===== config.mk =====
export PLATFORM = ihp-sg13g2
export DESIGN_NAME = multicycle_ctrl
export DESIGN_NICKNAME = d
export VERILOG_FILES = /design/src/rtl/cpu_pkg.sv /design/src/rtl/ctrl_decode.sv /design/src/rtl/multicycle_ctrl.sv
export SDC_FILE = /design/constraint.sdc
export NUM_CORES = 1
export LEC_CHECK = 0
export BUFFER_PORTS_ARGS = -buffer_cell sg13g2_buf_2
export CORE_ASPECT_RATIO = 1.2
export CORE_MARGIN = 20
export CORE_UTILIZATION = 50
export CTS_CLUSTER_SIZE = 6
export DETAILED_ROUTE_END_ITERATION = 10
export MAX_ROUTING_LAYER = Metal4
export PLACE_DENSITY = 0.78
export SETUP_SLACK_MARGIN = 0.02
export SYNTH_ARGS = -nofsm -noshare
export SYNTH_HDL_FRONTEND = slang
export SYNTH_SLANG_ARGS = --single-unit

===== constraint.sdc =====
create_clock -name clock -period 1.4 [get_ports clock]
set_input_delay 0.07 -clock clock [delete_from_list [all_inputs] [get_ports clock]]
set_output_delay 0.07 -clock clock [all_outputs]
set_load 0.02 [all_outputs]

===== src/rtl/cpu_pkg.sv =====
// Shared constants and types for the multi-cycle controller: ALU codes,
// opcodes, FSM state encoding, datapath mux selects and the control bundle.
package cpu_pkg;

  // ALU control codes
  localparam logic [2:0] ALU_AND = 3'd0;
  localparam logic [2:0] ALU_OR  = 3'd1;
  localparam logic [2:0] ALU_ADD = 3'd2;
  localparam logic [2:0] ALU_SUB = 3'd3;
  localparam logic [2:0] ALU_SL  = 3'd4;
  localparam logic [2:0] ALU_SRL = 3'd5;
  localparam logic [2:0] ALU_SRA = 3'd6;
  localparam logic [2:0] ALU_SLT = 3'd7;

  // Opcodes, IR[15:12]
  localparam logic [3:0] OP_RTYPE = 4'h0;
  localparam logic [3:0] OP_ADDI  = 4'h1;
  localparam logic [3:0] OP_LW    = 4'h2;
  localparam logic [3:0] OP_SW    = 4'h3;
  localparam logic [3:0] OP_BEQ   = 4'h4;
  localparam logic [3:0] OP_BNE   = 4'h5;
  localparam logic [3:0] OP_J     = 4'h6;
  localparam logic [3:0] HALT_OP  = 4'hF;

  // ALU operand A select
  localparam logic       SRC_A_PC  = 1'b0;
  localparam logic       SRC_A_REG = 1'b1;

  // ALU operand B select
  localparam logic [1:0] SRC_B_REG    = 2'd0;
  localparam logic [1:0] SRC_B_TWO    = 2'd1;
  localparam logic [1:0] SRC_B_IMM    = 2'd2;
  localparam logic [1:0] SRC_B_IMM_SH = 2'd3;

  // PC source select
  localparam logic [1:0] PCSRC_ALU    = 2'd0;
  localparam logic [1:0] PCSRC_TARGET = 2'd1;
  localparam logic [1:0] PCSRC_JUMP   = 2'd2;

  typedef enum logic [2:0] {
    S_FETCH  = 3'd0,
    S_DECODE = 3'd1,
    S_EXEC   = 3'd2,
    S_MEM    = 3'd3,
    S_WB     = 3'd4,
    S_BRANCH = 3'd5,
    S_HALT   = 3'd6
  } state_t;

  typedef struct packed {
    logic [2:0] alu_control;
    logic       alu_src_a;
    logic [1:0] alu_src_b;
    logic       pc_write;
    logic       ir_write;
    logic       reg_write;
    logic       mem_write;
    logic       target_write;
    logic       mem_read;
    logic       iord;
    logic       mem_to_reg;
    logic       reg_dst;
    logic [1:0] pc_source;
    logic       illegal;
    logic       halted;
    logic       retire;
  } ctrl_t;

  function automatic logic is_legal(input logic [3:0] op);
    return (op <= OP_J) || (op == HALT_OP);
  endfunction

endpackage


===== src/rtl/ctrl_decode.sv =====
// Combinational control decode: state, opcode, funct and the registered ALU
// zero flag in, control bundle and next state out.
module ctrl_decode
  import cpu_pkg::*;
(
  input  state_t     state,
  input  logic [3:0] opcode,
  input  logic [2:0] funct,
  input  logic       iszero,
  output ctrl_t      ctrl,
  output state_t     next_state
);

  // Per-state output decode and transition selection
  always_comb begin
    ctrl       = '0;
    next_state = S_FETCH;
    case (state)
      S_FETCH: begin
        ctrl.mem_read    = 1'b1;
        ctrl.ir_write    = 1'b1;
        ctrl.alu_src_a   = SRC_A_PC;
        ctrl.alu_src_b   = SRC_B_TWO;
        ctrl.alu_control = ALU_ADD;
        next_state       = S_DECODE;
      end
      S_DECODE: begin
        ctrl.pc_write    = 1'b1;
        ctrl.pc_source   = PCSRC_ALU;
        ctrl.alu_src_a   = SRC_A_PC;
        ctrl.alu_src_b   = SRC_B_IMM_SH;
        ctrl.alu_control = ALU_ADD;
        if (opcode == HALT_OP) begin
          next_state = S_HALT;
        end else if (!is_legal(opcode)) begin
          ctrl.illegal = 1'b1;
          next_state   = S_FETCH;
        end else begin
          next_state = S_EXEC;
        end
      end
      S_EXEC: begin
        // Target register latches the branch target computed in DECODE
        ctrl.target_write = 1'b1;
        case (opcode)
          OP_RTYPE: begin
            ctrl.alu_src_a   = SRC_A_REG;
            ctrl.alu_src_b   = SRC_B_REG;
            ctrl.alu_control = funct;
            next_state       = S_WB;
          end
          OP_ADDI, OP_LW, OP_SW: begin
            ctrl.alu_src_a   = SRC_A_REG;
            ctrl.alu_src_b   = SRC_B_IMM;
            ctrl.alu_control = ALU_ADD;
            next_state       = (opcode == OP_ADDI) ? S_WB : S_MEM;
          end
          OP_BEQ, OP_BNE: begin
            ctrl.alu_src_a   = SRC_A_REG;
            ctrl.alu_src_b   = SRC_B_REG;
            ctrl.alu_control = ALU_SUB;
            next_state       = S_BRANCH;
          end
          OP_J: begin
            ctrl.pc_write  = 1'b1;
            ctrl.pc_source = PCSRC_JUMP;
            ctrl.retire    = 1'b1;
            next_state     = S_FETCH;
          end
          default: next_state = S_FETCH;
        endcase
      end
      S_MEM: begin
        ctrl.iord = 1'b1;
        if (opcode == OP_LW) begin
          ctrl.mem_read = 1'b1;
          next_state    = S_WB;
        end else begin
          ctrl.mem_write = 1'b1;
          ctrl.retire    = 1'b1;
          next_state     = S_FETCH;
        end
      end
      S_WB: begin
        ctrl.reg_write  = 1'b1;
        ctrl.retire     = 1'b1;
        ctrl.mem_to_reg = (opcode == OP_LW);
        ctrl.reg_dst    = (opcode == OP_RTYPE);
        next_state      = S_FETCH;
      end
      S_BRANCH: begin
        // isZero now holds the result of the EXEC subtraction
        ctrl.pc_write  = (opcode == OP_BEQ) ? iszero : !iszero;
        ctrl.pc_source = PCSRC_TARGET;
        ctrl.retire    = 1'b1;
        next_state     = S_FETCH;
      end
      S_HALT: begin
        ctrl.halted = 1'b1;
        next_state  = S_HALT;
      end
      default: next_state = S_FETCH;
    endcase
  end

endmodule


===== src/rtl/multicycle_ctrl.sv =====
// Multi-cycle controller top: state register, retired-instruction counter and
// reset masking around the combinational decode.
//
//   state  | meaning
//   FETCH  | read instruction into IR, ALU forms PC+2
//   DECODE | PC <= PC+2, ALU forms branch target
//   EXEC   | latch target, issue ALU op (or jump)
//   MEM    | data memory access for lw/sw
//   WB     | register file write
//   BRANCH | conditional PC load from target register
//   HALT   | parked until reset
module multicycle_ctrl
  import cpu_pkg::*;
(
  input  logic        clock,
  input  logic        reset,
  input  logic [3:0]  opcode,
  input  logic [2:0]  funct,
  input  logic        isZero,
  output logic [2:0]  alu_control,
  output logic        alu_src_a,
  output logic [1:0]  alu_src_b,
  output logic        pc_write,
  output logic        ir_write,
  output logic        reg_write,
  output logic        mem_write,
  output logic        target_write,
  output logic        mem_read,
  output logic        iord,
  output logic        mem_to_reg,
  output logic        reg_dst,
  output logic [1:0]  pc_source,
  output logic        illegal,
  output logic        halted,
  output logic        retire,
  output logic [15:0] instr_count
);

  state_t      state_q;
  state_t      state_d;
  state_t      dec_state;
  ctrl_t       ctrl;
  logic [15:0] instr_count_q;

  // While reset is held, the datapath sees the FETCH decode
  assign dec_state = reset ? S_FETCH : state_q;

  ctrl_decode u_decode (
    .state      (dec_state),
    .opcode     (opcode),
    .funct      (funct),
    .iszero     (isZero),
    .ctrl       (ctrl),
    .next_state (state_d)
  );

  // State register
  always_ff @(posedge clock) begin
    if (reset) state_q <= S_FETCH;
    else       state_q <= state_d;
  end

  // Retired-instruction counter, wraps naturally at 16 bits
  always_ff @(posedge clock) begin
    if (reset) instr_count_q <= '0;
    else       instr_count_q <= instr_count_q + {15'd0, ctrl.retire};
  end

  assign alu_control  = ctrl.alu_control;
  assign alu_src_a    = ctrl.alu_src_a;
  assign alu_src_b    = ctrl.alu_src_b;
  assign mem_read     = ctrl.mem_read;
  assign iord         = ctrl.iord;
  assign mem_to_reg   = ctrl.mem_to_reg;
  assign reg_dst      = ctrl.reg_dst;
  assign pc_source    = ctrl.pc_source;
  assign halted       = ctrl.halted;

  // Write enables and pulses are suppressed during reset
  assign pc_write     = ctrl.pc_write     & ~reset;
  assign ir_write     = ctrl.ir_write     & ~reset;
  assign reg_write    = ctrl.reg_write    & ~reset;
  assign mem_write    = ctrl.mem_write    & ~reset;
  assign target_write = ctrl.target_write & ~reset;
  assign retire       = ctrl.retire       & ~reset;
  assign illegal      = ctrl.illegal      & ~reset;

  assign instr_count  = instr_count_q;

endmodule


Word-level counts from Yosys, hierarchy flattened
Index checks and enable logic that the tools add are counted.
Operators by class
  multiplexer cells: 28
  add/subtract/negate cells: 1
  equality and inequality tests: 13
  reduce and logical (&&, ||, !) cells: 7
  bitwise operators: 8
  order comparisons: 1
Operators with widths (number)
  one-hot mux 6 bit (3 select lines): 2
  adder 16 x 1 -> 16 bit: 1
  one-hot mux 3 bit (5 select lines): 1
  two-way mux 1 bit: 13
  == test 4 x 3 -> 1 bit (second input constant): 3
  two-way mux 3 bit: 4
  == test 3 bit (second input constant): 3
  one-hot mux 3 bit (3 select lines): 1
  == test 4 x 2 -> 1 bit (second input constant): 2
  AND 1 bit: 7
  == test 3 x 2 -> 1 bit (second input constant): 2
  two-way mux 2 bit: 3
  one-hot mux 1 bit (3 select lines): 2
  == test 4 x 1 -> 1 bit (second input constant): 1
  == test 4 bit (second input constant): 1
  less-or-equal comparator 4 x 3 -> 1 bit (second input constant): 1
  zero test 4 bit: 1
  one-hot mux 2 bit (2 select lines): 1
  OR reduction 2 bit: 2
  == test 3 x 1 -> 1 bit (second input constant): 1
  zero test 3 bit: 1
  OR reduction 3 bit: 1
  one-hot mux 1 bit (2 select lines): 1
  zero test 1 bit: 1
  2 further kinds: 2
Storage, ports and cells
  input bits: 10
  output and inout port bits: 36
  logic and storage cells: 60
  register bits after elaboration: 19

Depth between registers and ports, before layout
Gate-level depths: netlist (run 1).
  depth in word-level cells: 6
  mapped depth: 9
  depth with buffers taken out: 7

By module
A second synthesis (run 1) with hierarchy kept.
Unflattened totals
  cell total of the unflattened synthesis: 160
  area, all modules: 2331.5 sq um
Modules (own cells, without submodules)
  multicycle_ctrl: seq. area each 930.8 sq um, area each 1714.6 sq um, times used 1, cells each 97
  ctrl_decode: seq. area each 0.0 sq um, area each 616.9 sq um, times used 1, cells each 63

Least setup slack after synthesis (run 1)
OpenSTA, ideal clock, no wires.
  kind: register -> register
  start point: register state_q[2]
  end point: register instr_count_q[13] (netlist: instr_count[13])
  period minus slack after synthesis: 1271 ps
  path slack: 129 ps
  path buffers: 2
  arrival: 1144 ps
  data required time: 1274 ps
  stages on the path, launching flop included: 10
  setup time: 126 ps
  cell sequence: dfrbpq_1 or2_1 or2_1 or3_1 inv_2 a221oi_1 buf_4 buf_8 or3_1 a21oi_1
Between the ends
  cells in the longest elaborated chain, start to end: 5
  elaborated cells on any way between the ends: 8
  classes of those cells: 1 x add/sub; 4 x eq/ne; 2 x mux; 1 x reduce/logical
RTL lines
  start: declaration: RTL line multicycle_ctrl.sv:39  | state_t state_q;
  start signal: assignment: RTL line multicycle_ctrl.sv:60  | else state_q <= state_d;
  two-way mux 3 bit *: RTL line multicycle_ctrl.sv:46  | assign dec_state = reset ? S_FETCH : state_q;
  == test 3 bit: RTL line ctrl_decode.sv:18  | case (state)
  OR reduction 2 bit (no line)
  one-hot mux 1 bit (3 select lines) *: RTL line ctrl_decode.sv:18
  adder 16 x 1 -> 16 bit *: RTL line multicycle_ctrl.sv:66  | else instr_count_q <= instr_count_q + {15'd0, ctrl.retire};
  end signal: assignment: RTL line multicycle_ctrl.sv:66
  end: declaration: RTL line multicycle_ctrl.sv:43  | logic [15:0] instr_count_q;
Every way passes the cells marked *; elsewhere a longest branch is shown, timed or not.
A chain may end at the register's enable or synchronous reset.

Final worst setup path (run 1)
  start point: register state_q[2]
  end point: register instr_count_q[10] (netlist: instr_count[10])
The elaborated chain is that of the path after synthesis.

==> results.sh, run 1 <==
export IMPL_synth_cells=167
export IMPL_antenna_found_initial=0
export IMPL_final_cell_mix="48 x buf_2, 22 x o21ai_1, 21 x buf_1"
export IMPL_clk_pin_slew_worst_paths_ns=0.04
export IMPL_critPathMaxFanout=6
export IMPL_syn_to_final_growth_pct=29.0
export IMPL_finalSetupTns_ns=0
export IMPL_critPathLaunch="state_q[2]"
export IMPL_hp_class="input port to register"
export IMPL_status="finished clean"
export IMPL_final_common_cell="buf_2"
export IMPL_die_y_microns=115
export IMPL_finalSetupViolCount=0
export IMPL_peakVddDrop_mv=5.13
export IMPL_drt_iter0_drc=93
export IMPL_dpl_cell_area_sq_um=2920
export IMPL_drv_slew=0
export IMPL_gp_congestion=0.748
export IMPL_groute_usage_overall=0.0919
export IMPL_synth_simple_gate_area_frac=0.329
export IMPL_relSlewSlack=0.897
export IMPL_whs_ns=0.133
export IMPL_powerDensity_nw_per_um2=366
export IMPL_synth_seq_cells=19
export IMPL_synth_comb_area_leader="simple AND/OR/NAND/NOR gates"
export IMPL_fin_area_sq_um=3050
export IMPL_overflow=0
export IMPL_initial_core_util=0.527
export IMPL_cp_end_kind="register"
export IMPL_worst_slew_pin_slew_ns=0.259
export IMPL_pin_count=46
export IMPL_worstReg2RegEnd="instr_count[10]"
export IMPL_wl_per_cell_microns=22.0
export IMPL_root_buffer="buf_4"
export IMPL_worst_ep_arrival_time_ns=1.38
export IMPL_ys_seq_area_frac=0.394
export IMPL_endpoint="instr_count[10]"
export IMPL_worstSetupPathType="register to register"
export IMPL_p_total_mw=1.12
export IMPL_core_sq_um=4480
export IMPL_critPathMaxStageDelay_ns=0.18
export IMPL_r2r_setup_slack_ns=0.09
export IMPL_synth_area_sq_um=2360
export IMPL_p_leak_nw=103
export IMPL_fin_ws_ns=0.0854
export IMPL_synth_compound_area_share=0.167
export IMPL_worstSetupStartpointType="register"
export IMPL_final_nets=262
export IMPL_nFillCells=236
export IMPL_grt_start_max_net_pins=9
export IMPL_io_buffers=45
export IMPL_grt_pass1_vias=1410
export IMPL_final_antenna_net_count=0
export IMPL_wirelength_microns=5530
export IMPL_cts_buffers=5
export IMPL_layout_drive_gt1_share=0.227
export IMPL_die_area_sq_um=11800
export IMPL_synth_area_mux_share=0
export IMPL_pre_cts_ws_ns=-0.00954
export IMPL_path_buf_inv=3
export IMPL_synth_xor_area_frac=0.0246
export IMPL_crit_family="simple AND/OR/NAND/NOR gates"
export IMPL_clock_fmax_mhz=761
export IMPL_drv_fanout=0
export IMPL_yosys_warnings=1
export IMPL_rsz0062_at_grt="yes"
export IMPL_cts_tree="done"
export IMPL_path_cells="or2_1, or2_1, or3_1, inv_2, a221oi_1, buf_2, buf_2, or3_1, a21oi_1"
export IMPL_postLayoutCoreUtil=0.680
export IMPL_dp_hpwl_microns=4470
export IMPL_dr_pass1_iters=4
export IMPL_finalCritPeriodShare=0.939
export IMPL_viasPerCell=5.90
export IMPL_ys_flop_type="dfrbpq_1"
export IMPL_cpMaxStageDelayCell="dfrbpq_1"
export IMPL_hold_viol_final=0
export IMPL_cp_num_cells=9
export IMPL_rr_startpoint="state_q[2]"
export IMPL_htreeDepth=2
export IMPL_clk_latency_ns=0.19
export IMPL_die_x_microns=103
export IMPL_reg2reg_depth=9
export IMPL_instances_no_fill=251
export IMPL_critPathRequiredTime_ns=1.46
export IMPL_min_period_ns=1.31
export IMPL_drc=0
export IMPL_grt_pass1_wl_microns=8740
export IMPL_via_count=1480
export IMPL_row_count=19
export IMPL_clock_path_buffers=2
export IMPL_cts_sinks=19
export IMPL_finalClockSkew_ns=0.00621
export IMPL_tap_cells=0
export IMPL_cap_violations=0
export IMPL_dp_cells=240
export IMPL_syn_avg_cell_area_sq_um=14.1
export IMPL_diodes=0
export IMPL_post_synth_num_cell_types=28
==> worst min-delay path by stage <==
stage	startpoint	to	slack, ns	cells after the start
floorplan	opcode[0]	state_q[2]	0.18	2
detailed placement	instr_count[15]	instr_count[15]	0.33	2
global placement	instr_count[15]	instr_count[15]	0.31	2
global route	opcode[0]	state_q[2]	0.13	3
CTS	opcode[0]	state_q[2]	0.13	3
finish	opcode[0]	state_q[2]	0.13	3
==> sequential cells by signal, summed over array words and instances (netlist names) <==
| signal | count |
|---|---|
| instr_count | 16 |
| state_q | 3 |
==> what timing repair did <==
item | CTS | global route
endpoints found under the hold margin | 0 | 0
setup buffers | 3 | 2
hold buffers | 0 | 0
gates resized for setup | 1 | 4
setup endpoints to repair | 9 | 13
pin swaps | 1 | 0
==> Yosys cell counts (all sizes together), types with 6 or more instances <==
master / n / area (sq um)
inv: 12 / 67.1
nand4: 6 / 65.3
or3: 15 / 191
o21ai: 22 / 200
or2: 8 / 72.6
nor2: 9 / 68.9
nand3: 11 / 99.8
a21oi: 17 / 154
nand2: 9 / 65.3
buf: 10 / 129
dfrbpq: 19 / 931
nor3: 6 / 54.4
==> layout make-up <==
| type | count | area [sq um] | area share |
|---|---|---|---|
| clock buffer | 5 | 72.6 | 0.0238 |
| clock inverter | 1 | 5.44 | 0.00179 |
| inverter | 12 | 67.1 | 0.0220 |
| multi-input combinational | 125 | 1230 | 0.403 |
| sequential | 19 | 933 | 0.306 |
| tie | 19 | 138 | 0.0453 |
| timing repair buffer | 70 | 602 | 0.198 |
==> worst register-to-register path: cells and delay by family, from the launching register on <==
| family | cells | stage delay [ns] |
|---|---|---|
| simple gates | 4 | 0.60 |
| flops | 1 | 0.18 |
| compound gates | 2 | 0.15 |
| buf+inv | 3 | 0.27 |
==> metal layers <==
| metal | GRT usage | up-vias | routed length, microns |
|---|---|---|---|
| Metal5 | - | - | 0 |
| Metal4 | 0.00241 | 0 | 329 |
| Metal3 | 0.101 | 67 | 2510 |
| Metal2 | 0.169 | 661 | 2690 |
| Metal1 | - | 752 | - |
==> logic make-up (layout without fill, tap and decap cells) <==
group | after synthesis | in the layout
other | 1 | 19
DFF | 19 | 19
buffers and inverters | 22 | 88
AOI/OAI and AO/OA | 42 | 42
xor gates and xnor gates | 4 | 4
and+or+nand+nor | 79 | 79
==> report_power, final <==
group          total, mW  internal, mW  switching [mW]
logic              0.111        0.0410          0.0705
clock network      0.260         0.133           0.127
registers          0.743         0.740         0.00315
Note: power is estimated with default switching activity, not from simulation.
==> run 2, diff against run 1 <==
SETUP_SLACK_MARGIN = 0.4   (was 0.02)
==> run 2 against run 1 <==
Compared with the run above: worst setup slack gained 0.015 ns; clock power grew 6%; wire length grew 23%; sequential power is essentially flat; register-to-register slack gained 0.02 ns; clock skew grew 0.0011 ns; core utilization grew 8.9 points.
==> results.sh, run 2 (synthesis results as in run 1) <==
export IMPL_status="finished clean"
export IMPL_rsz0062_at_grt="yes"
export IMPL_layout_area_seq_sq_um=936
export IMPL_r2r_setup_slack_ns=0.11
export IMPL_grt_start_max_net_pins=9
export IMPL_critPathMaxStageDelay_ns=0.19
export IMPL_cap_violations=0
export IMPL_dr_pass1_iters=4
export IMPL_pre_cts_ws_ns=0.0346
export IMPL_grt_pass1_vias=1515
export IMPL_layout_drive_gt1_share=0.326
export IMPL_io_buffers=45
export IMPL_syn_to_final_growth_pct=45.9
export IMPL_tap_cells=0
export IMPL_initial_core_util=0.527
export IMPL_final_antenna_net_count=0
export IMPL_relSlewSlack=0.908
export IMPL_largest_register_ffs=16
export IMPL_worst_slew_pin_slew_ns=0.230
export IMPL_worstSetupPathType="register to output pin"
export IMPL_hp_class="input port to register"
export IMPL_viasPerCell=6.06
export IMPL_worstSetupStartpointType="register"
export IMPL_clock_fmax_mhz=770
export IMPL_clk_pin_slew_worst_paths_ns=0.04
export IMPL_critPathMaxFanout=2
export IMPL_powerDensity_nw_per_um2=338
export IMPL_die_area_sq_um=11800
export IMPL_cts_buffers=5
export IMPL_groute_usage_overall=0.101
export IMPL_critPathRequiredTime_ns=1.33
export IMPL_finalCritPeriodShare=0.928
export IMPL_hold_viol_final=0
export IMPL_clk_latency_ns=0.19
export IMPL_row_count=19
export IMPL_overflow=0
export IMPL_cpMaxStageDelayCell="dfrbpq_2"
export IMPL_drv_slew=0
export IMPL_clock_path_buffers=2
export IMPL_cts_hold_buffers_added=0
export IMPL_final_common_cell="buf_2"
export IMPL_pin_count=46
export IMPL_gp_congestion=0.730
export IMPL_cp_end_kind="output pin"
export IMPL_final_cell_mix="47 x buf_2, 22 x o21ai_1, 19 x buf_1, 19 x tiehi"
export IMPL_peakVddDrop_mv=2.90
export IMPL_diodes=0
export IMPL_cts_tree="done"
export IMPL_drv_fanout=0
export IMPL_antenna_found_initial=0
export IMPL_fin_ws_ns=0.100
export IMPL_p_leak_nw=90.3
export IMPL_die_x_microns=103
export IMPL_wirelength_microns=6820
export IMPL_htreeDepth=2
export IMPL_grt_pass1_wl_microns=9580
export IMPL_nFillCells=199
export IMPL_min_period_ns=1.30
export IMPL_final_nets=274
export IMPL_wl_per_cell_microns=25.8
export IMPL_core_sq_um=4480
export IMPL_via_count=1601
export IMPL_dp_hpwl_microns=4510
export IMPL_path_buf_inv=6
export IMPL_cts_sinks=19
export IMPL_crit_path_frequent_cell="buf_1"
export IMPL_die_y_microns=115
export IMPL_drc=0
export IMPL_drt_iter0_drc=114
export IMPL_crit_family="simple AND/OR/NAND/NOR gates"
export IMPL_finalSetupViolCount=0
export IMPL_finalSetupTns_ns=0
export IMPL_multi_input_area_sq_um=1280
export IMPL_root_buffer="buf_4"
export IMPL_finalClockSkew_ns=0.00734
export IMPL_path_cells="or2_1, or2_1, or3_1, inv_2, buf_1, buf_1, buf_1, buf_2, buf_8"
export IMPL_worst_ep_arrival_time_ns=1.23
## run 2: cell types whose count changed in the layout (fill, tap and decap cells not counted), sizes merged
cell	previous run	this run
buf	75	88
## run 2: final timing paths
check | start | endpoint | depth (start not counted)
hold reg to reg | state_q[0] | state_q[0] | 1
setup reg to reg | state_q[2] | instr_count[2] | 9
hold / removal | reset | state_q[2] | 4
setup / recovery | state_q[2] | pc_source[1] | 9
## run 2: metal layers
metal / vias up / track usage / wire length (microns)
Metal4: 0 / 0.00563 / 628
Metal3: 109 / 0.106 / 2670
Metal5: - / - / 0
Metal1: 781 / - / -
Metal2: 711 / 0.190 / 3530
## run 2: where the power goes
part,internal [mW],total [mW],switching [mW]
Clock,0.142,0.276,0.134
Sequential,0.741,0.744,0.00259
Combinational,0.0615,0.147,0.0858
Total,0.944,1.17,0.223
## run 2: repair_timing
action | in CTS | in global routing
pin swaps | 8 | 10
cloned | 0 | 0
setup buffers | 15 | 8
setup endpoints to repair | 29 | 35
gates resized for setup | 22 | 25
## run 2: cell type report
cell class	count	area share
multi-input combinational	125	0.371
sequential	19	0.272
timing repair buffer	82	0.267
tie	19	0.0400
inverter	12	0.0258
clock buffer	6	0.0232
clock inverter	1	0.00158
## run 2: per-stage QoR
step	hold slack (ns)	cells	utilization	total power, mW	cell area (sq um)
after floorplan	0.183	185	-	0.820	2500
after global placement	0.282	234	0.644	0.852	2880
after detailed placement	0.295	234	0.644	0.856	2880
after CTS	0.103	256	0.722	1.15	3240
after global routing	0.131	264	0.769	1.21	3450
final	0.146	264	0.769	1.17	3450
## run 2: worst reg2reg max path, delay by kind of cell, from the launching register on
family | cells | stage delay, ns
DFF | 1 | 0.19
and+or+nand+nor | 4 | 0.58
buffers and inverters | 3 | 0.28
AOI/OAI and AO/OA | 2 | 0.12
==> run 3, diff against run 2 <==
ABC_AREA = 1   (was unset)
CORE_ASPECT_RATIO = unset   (was 1.2)
PLACE_DENSITY = 0.8   (was 0.78)
SKIP_CTS_REPAIR_TIMING = 1   (was unset)
==> run 3 against run 2 <==
Compared with the run above: critical path type is now register to register; the run now ends with setup timing unresolved; highest routed layer unchanged; worst hold slack improved by 0.040 ns; wire length fell by 14%; flip-flop and latch count is the same; largest cell class unchanged; critical endpoint is now instr_count[15]; clock-buffer cell count increased by 1; via count shrank 13%.
==> results.sh, run 3 <==
export IMPL_status="complete, but fails checks"
export IMPL_violations="setup timing"
export IMPL_dpl_cell_area_sq_um=2880
export IMPL_gp_congestion=0.757
export IMPL_yosysMostFrequentCell="inv_1"
export IMPL_cts_tree="done"
export IMPL_tap_cells=0
export IMPL_initial_core_util=0.541
export IMPL_p_leak_nw=65.7
export IMPL_synth_xor_area_frac=0.0137
export IMPL_rr_startpoint="state_q[1]"
export IMPL_synth_area_sq_um=2120
export IMPL_largest_register_ffs=16
export IMPL_groute_usage_overall=0.0926
export IMPL_fin_ws_ns=-0.524
export IMPL_die_area_sq_um=11100
export IMPL_drc=0
export IMPL_wl_per_cell_microns=21.1
export IMPL_synth_compound_area_share=0.0436
export IMPL_clk_pin_slew_worst_paths_ns=0.06
export IMPL_syn_avg_cell_area_sq_um=13.5
export IMPL_synth_area_mux_share=0
export IMPL_rsz0062_at_grt="yes"
export IMPL_synth_comb_area_leader="simple AND/OR/NAND/NOR gates"
export IMPL_synth_area_leaders="dfrbpq_1 44%, nor2_1 8.6%, nor3_1 8.1%"
export IMPL_clock_fmax_mhz=520
export IMPL_final_cell_mix="49 x buf_2, 49 x buf_1, 22 x inv_1"
export IMPL_p_total_mw=1.08
export IMPL_ys_seq_area_frac=0.439
export IMPL_r2r_setup_slack_ns=-0.52
export IMPL_combPwrFrac=0.118
export IMPL_viasPerCell=5.00
export IMPL_cp_end_kind="register"
export IMPL_hp_class="input port to register"
export IMPL_sequentialPowerShare=0.687
export IMPL_reg2reg_depth=15
export IMPL_yosys_warnings=1
export IMPL_diodes=0
export IMPL_worst_slew_pin_slew_ns=0.246
export IMPL_finalCritPeriodShare=1.37
export IMPL_io_buffers=45
export IMPL_drt_iter0_drc=71
export IMPL_wirelength_microns=5880
export IMPL_core_sq_um=3920
export IMPL_die_y_microns=105
export IMPL_syn_to_final_growth_pct=57.4
export IMPL_die_x_microns=105
export IMPL_overflow=0
export IMPL_ys_flop_type="dfrbpq_1"
export IMPL_final_antenna_net_count=0
export IMPL_whs_ns=0.185
export IMPL_powerDensity_nw_per_um2=323
export IMPL_critPathMaxFanout=4
export IMPL_endpoint="instr_count[15]"
export IMPL_final_nets=288
export IMPL_p_clk_frac=0.194
export IMPL_cts_buffers=5
export IMPL_pin_count=46
export IMPL_dp_hpwl_microns=4380
export IMPL_grt_pass1_vias=1260
export IMPL_min_period_ns=1.92
export IMPL_synth_top_cell_by_area="dfrbpq_1"
export IMPL_synth_simple_gate_area_frac=0.389
export IMPL_finalSetupViolCount=9
export IMPL_via_count=1396
export IMPL_finalClockSkew_ns=0.00747
export IMPL_cap_violations=0
export IMPL_row_count=16
export IMPL_post_synth_num_cell_types=25
export IMPL_critPathLaunch="state_q[1]"
export IMPL_synth_commonest_cells="29 x inv_1, 25 x nor2_1, 19 x dfrbpq_1, 19 x nor3_1, 17 x nand2_1"
export IMPL_hold_viol_final=0
export IMPL_critPathRequiredTime_ns=1.48
export IMPL_layout_drive_gt1_share=0.394
export IMPL_relSlewSlack=0.902
export IMPL_worstSetupStartpointType="register"
export IMPL_worstSetupPathType="register to register"
export IMPL_antenna_found_initial=0
export IMPL_drv_slew=0
export IMPL_root_buffer="buf_2"
export IMPL_synth_cells=157
export IMPL_grt_start_max_net_pins=9
export IMPL_cts_sinks=19
export IMPL_yosys_area_top_type_share=0.439
export IMPL_p_int_mw=0.877
export IMPL_htreeDepth=2
export IMPL_peakVddDrop_mv=2.93
export IMPL_clock_path_buffers=2
export IMPL_grt_pass1_wl_microns=7920
export IMPL_synth_seq_cells=19
export IMPL_worstReg2RegEnd="instr_count[15]"
export IMPL_worst_ep_arrival_time_ns=2.00
export IMPL_fin_area_sq_um=3340
export IMPL_dr_pass1_iters=4
export IMPL_clk_latency_ns=0.19
export IMPL_switchingPower_mw=0.202
export IMPL_sw_frac_of_total=0.187
export IMPL_drv_fanout=0
## run 3: cell types whose count changed after synthesis, moves of 5 or more
cell and change:
inv_1 +18, nor2_1 +17, o21ai_1 -16, or3_1 -15
a21oi_1 -14, nor3_1 +13, nand2_1 +8, or2_1 -8
nand2_2 +5
## run 3: cell families (layout without fill, tap and decap cells)
logic type                count (synthesis)  count (layout)
xor gates and xnor gates                  2               2
and+or+nand+nor                          92              92
buffers and inverters                    33             137
DFF                                      19              19
AOI/OAI and AO/OA                        10              10
other                                     1              19
## run 3: layout make-up
| type | count | area (sq um) |
|---|---|---|
| clock buffer | 7 | 59.9 |
| timing repair buffer | 98 | 905 |
| multi-input combinational | 104 | 1090 |
| tie | 19 | 138 |
| fill | 135 | 581 |
| clock inverter | 1 | 5.44 |
| inverter | 31 | 205 |
| sequential | 19 | 936 |
## run 3: worst min-delay path by stage
stage	from	to	slack [ns]	cells after the start
2_1_floorplan	opcode[3]	state_q[2]	0.19	2
3_3_place_gp	instr_count[8]	instr_count[8]	0.31	2
3_5_place_dp	instr_count[4]	instr_count[4]	0.31	2
4_1_cts	opcode[0]	state_q[2]	0.18	4
5_1_grt	opcode[0]	state_q[2]	0.18	4
6_report	opcode[0]	state_q[2]	0.19	4
## run 3: power groups by stage
| stage | sequential (mW) | clock [mW] | combinational, mW |
|---|---|---|---|
| floorplan | 0.754 | 0 | 0.0593 |
| global placement | 0.753 | 0 | 0.103 |
| detailed placement | 0.753 | 0 | 0.107 |
| CTS | 0.740 | 0.214 | 0.107 |
| global route | 0.740 | 0.237 | 0.139 |
| finish | 0.742 | 0.210 | 0.128 |
## run 3: routing by layer
metal   up-vias  GRT usage  routed length [microns]
Metal5        -          -                        0
Metal4        0    0.00225                      265
Metal3       58     0.0906                     2330
Metal2      604      0.186                     3280
Metal1      734          -                        -
## run 3: critical path, stage by stage, from the launching register on
cell      delay [ns]
dfrbpq_2        0.21
inv_4           0.04
nor2_2          0.08
nand2_2         0.07
nor2_2          0.07
nor2b_2         0.04
nand2_2         0.04
nand4_1         0.22
nor3_2          0.14
nand4_1         0.19
nor3_2          0.12
nand3_1         0.18
nor3_2          0.19
nand2_2         0.09
nand2b_2        0.04
nor2b_2         0.09
## run 3: per-stage QoR
step / setup WS [ns] / util / instances / TNS, ns
after global placement: -0.209 / 0.736 / 254 / -0.575
after CTS: -0.377 / 0.752 / 262 / -1.65
final: -0.524 / 0.852 / 279 / -3.10
after global routing: -0.663 / 0.852 / 279 / -4.46
after floorplan: -0.433 / - / 175 / -1.77
after detailed placement: -0.350 / 0.736 / 254 / -1.45
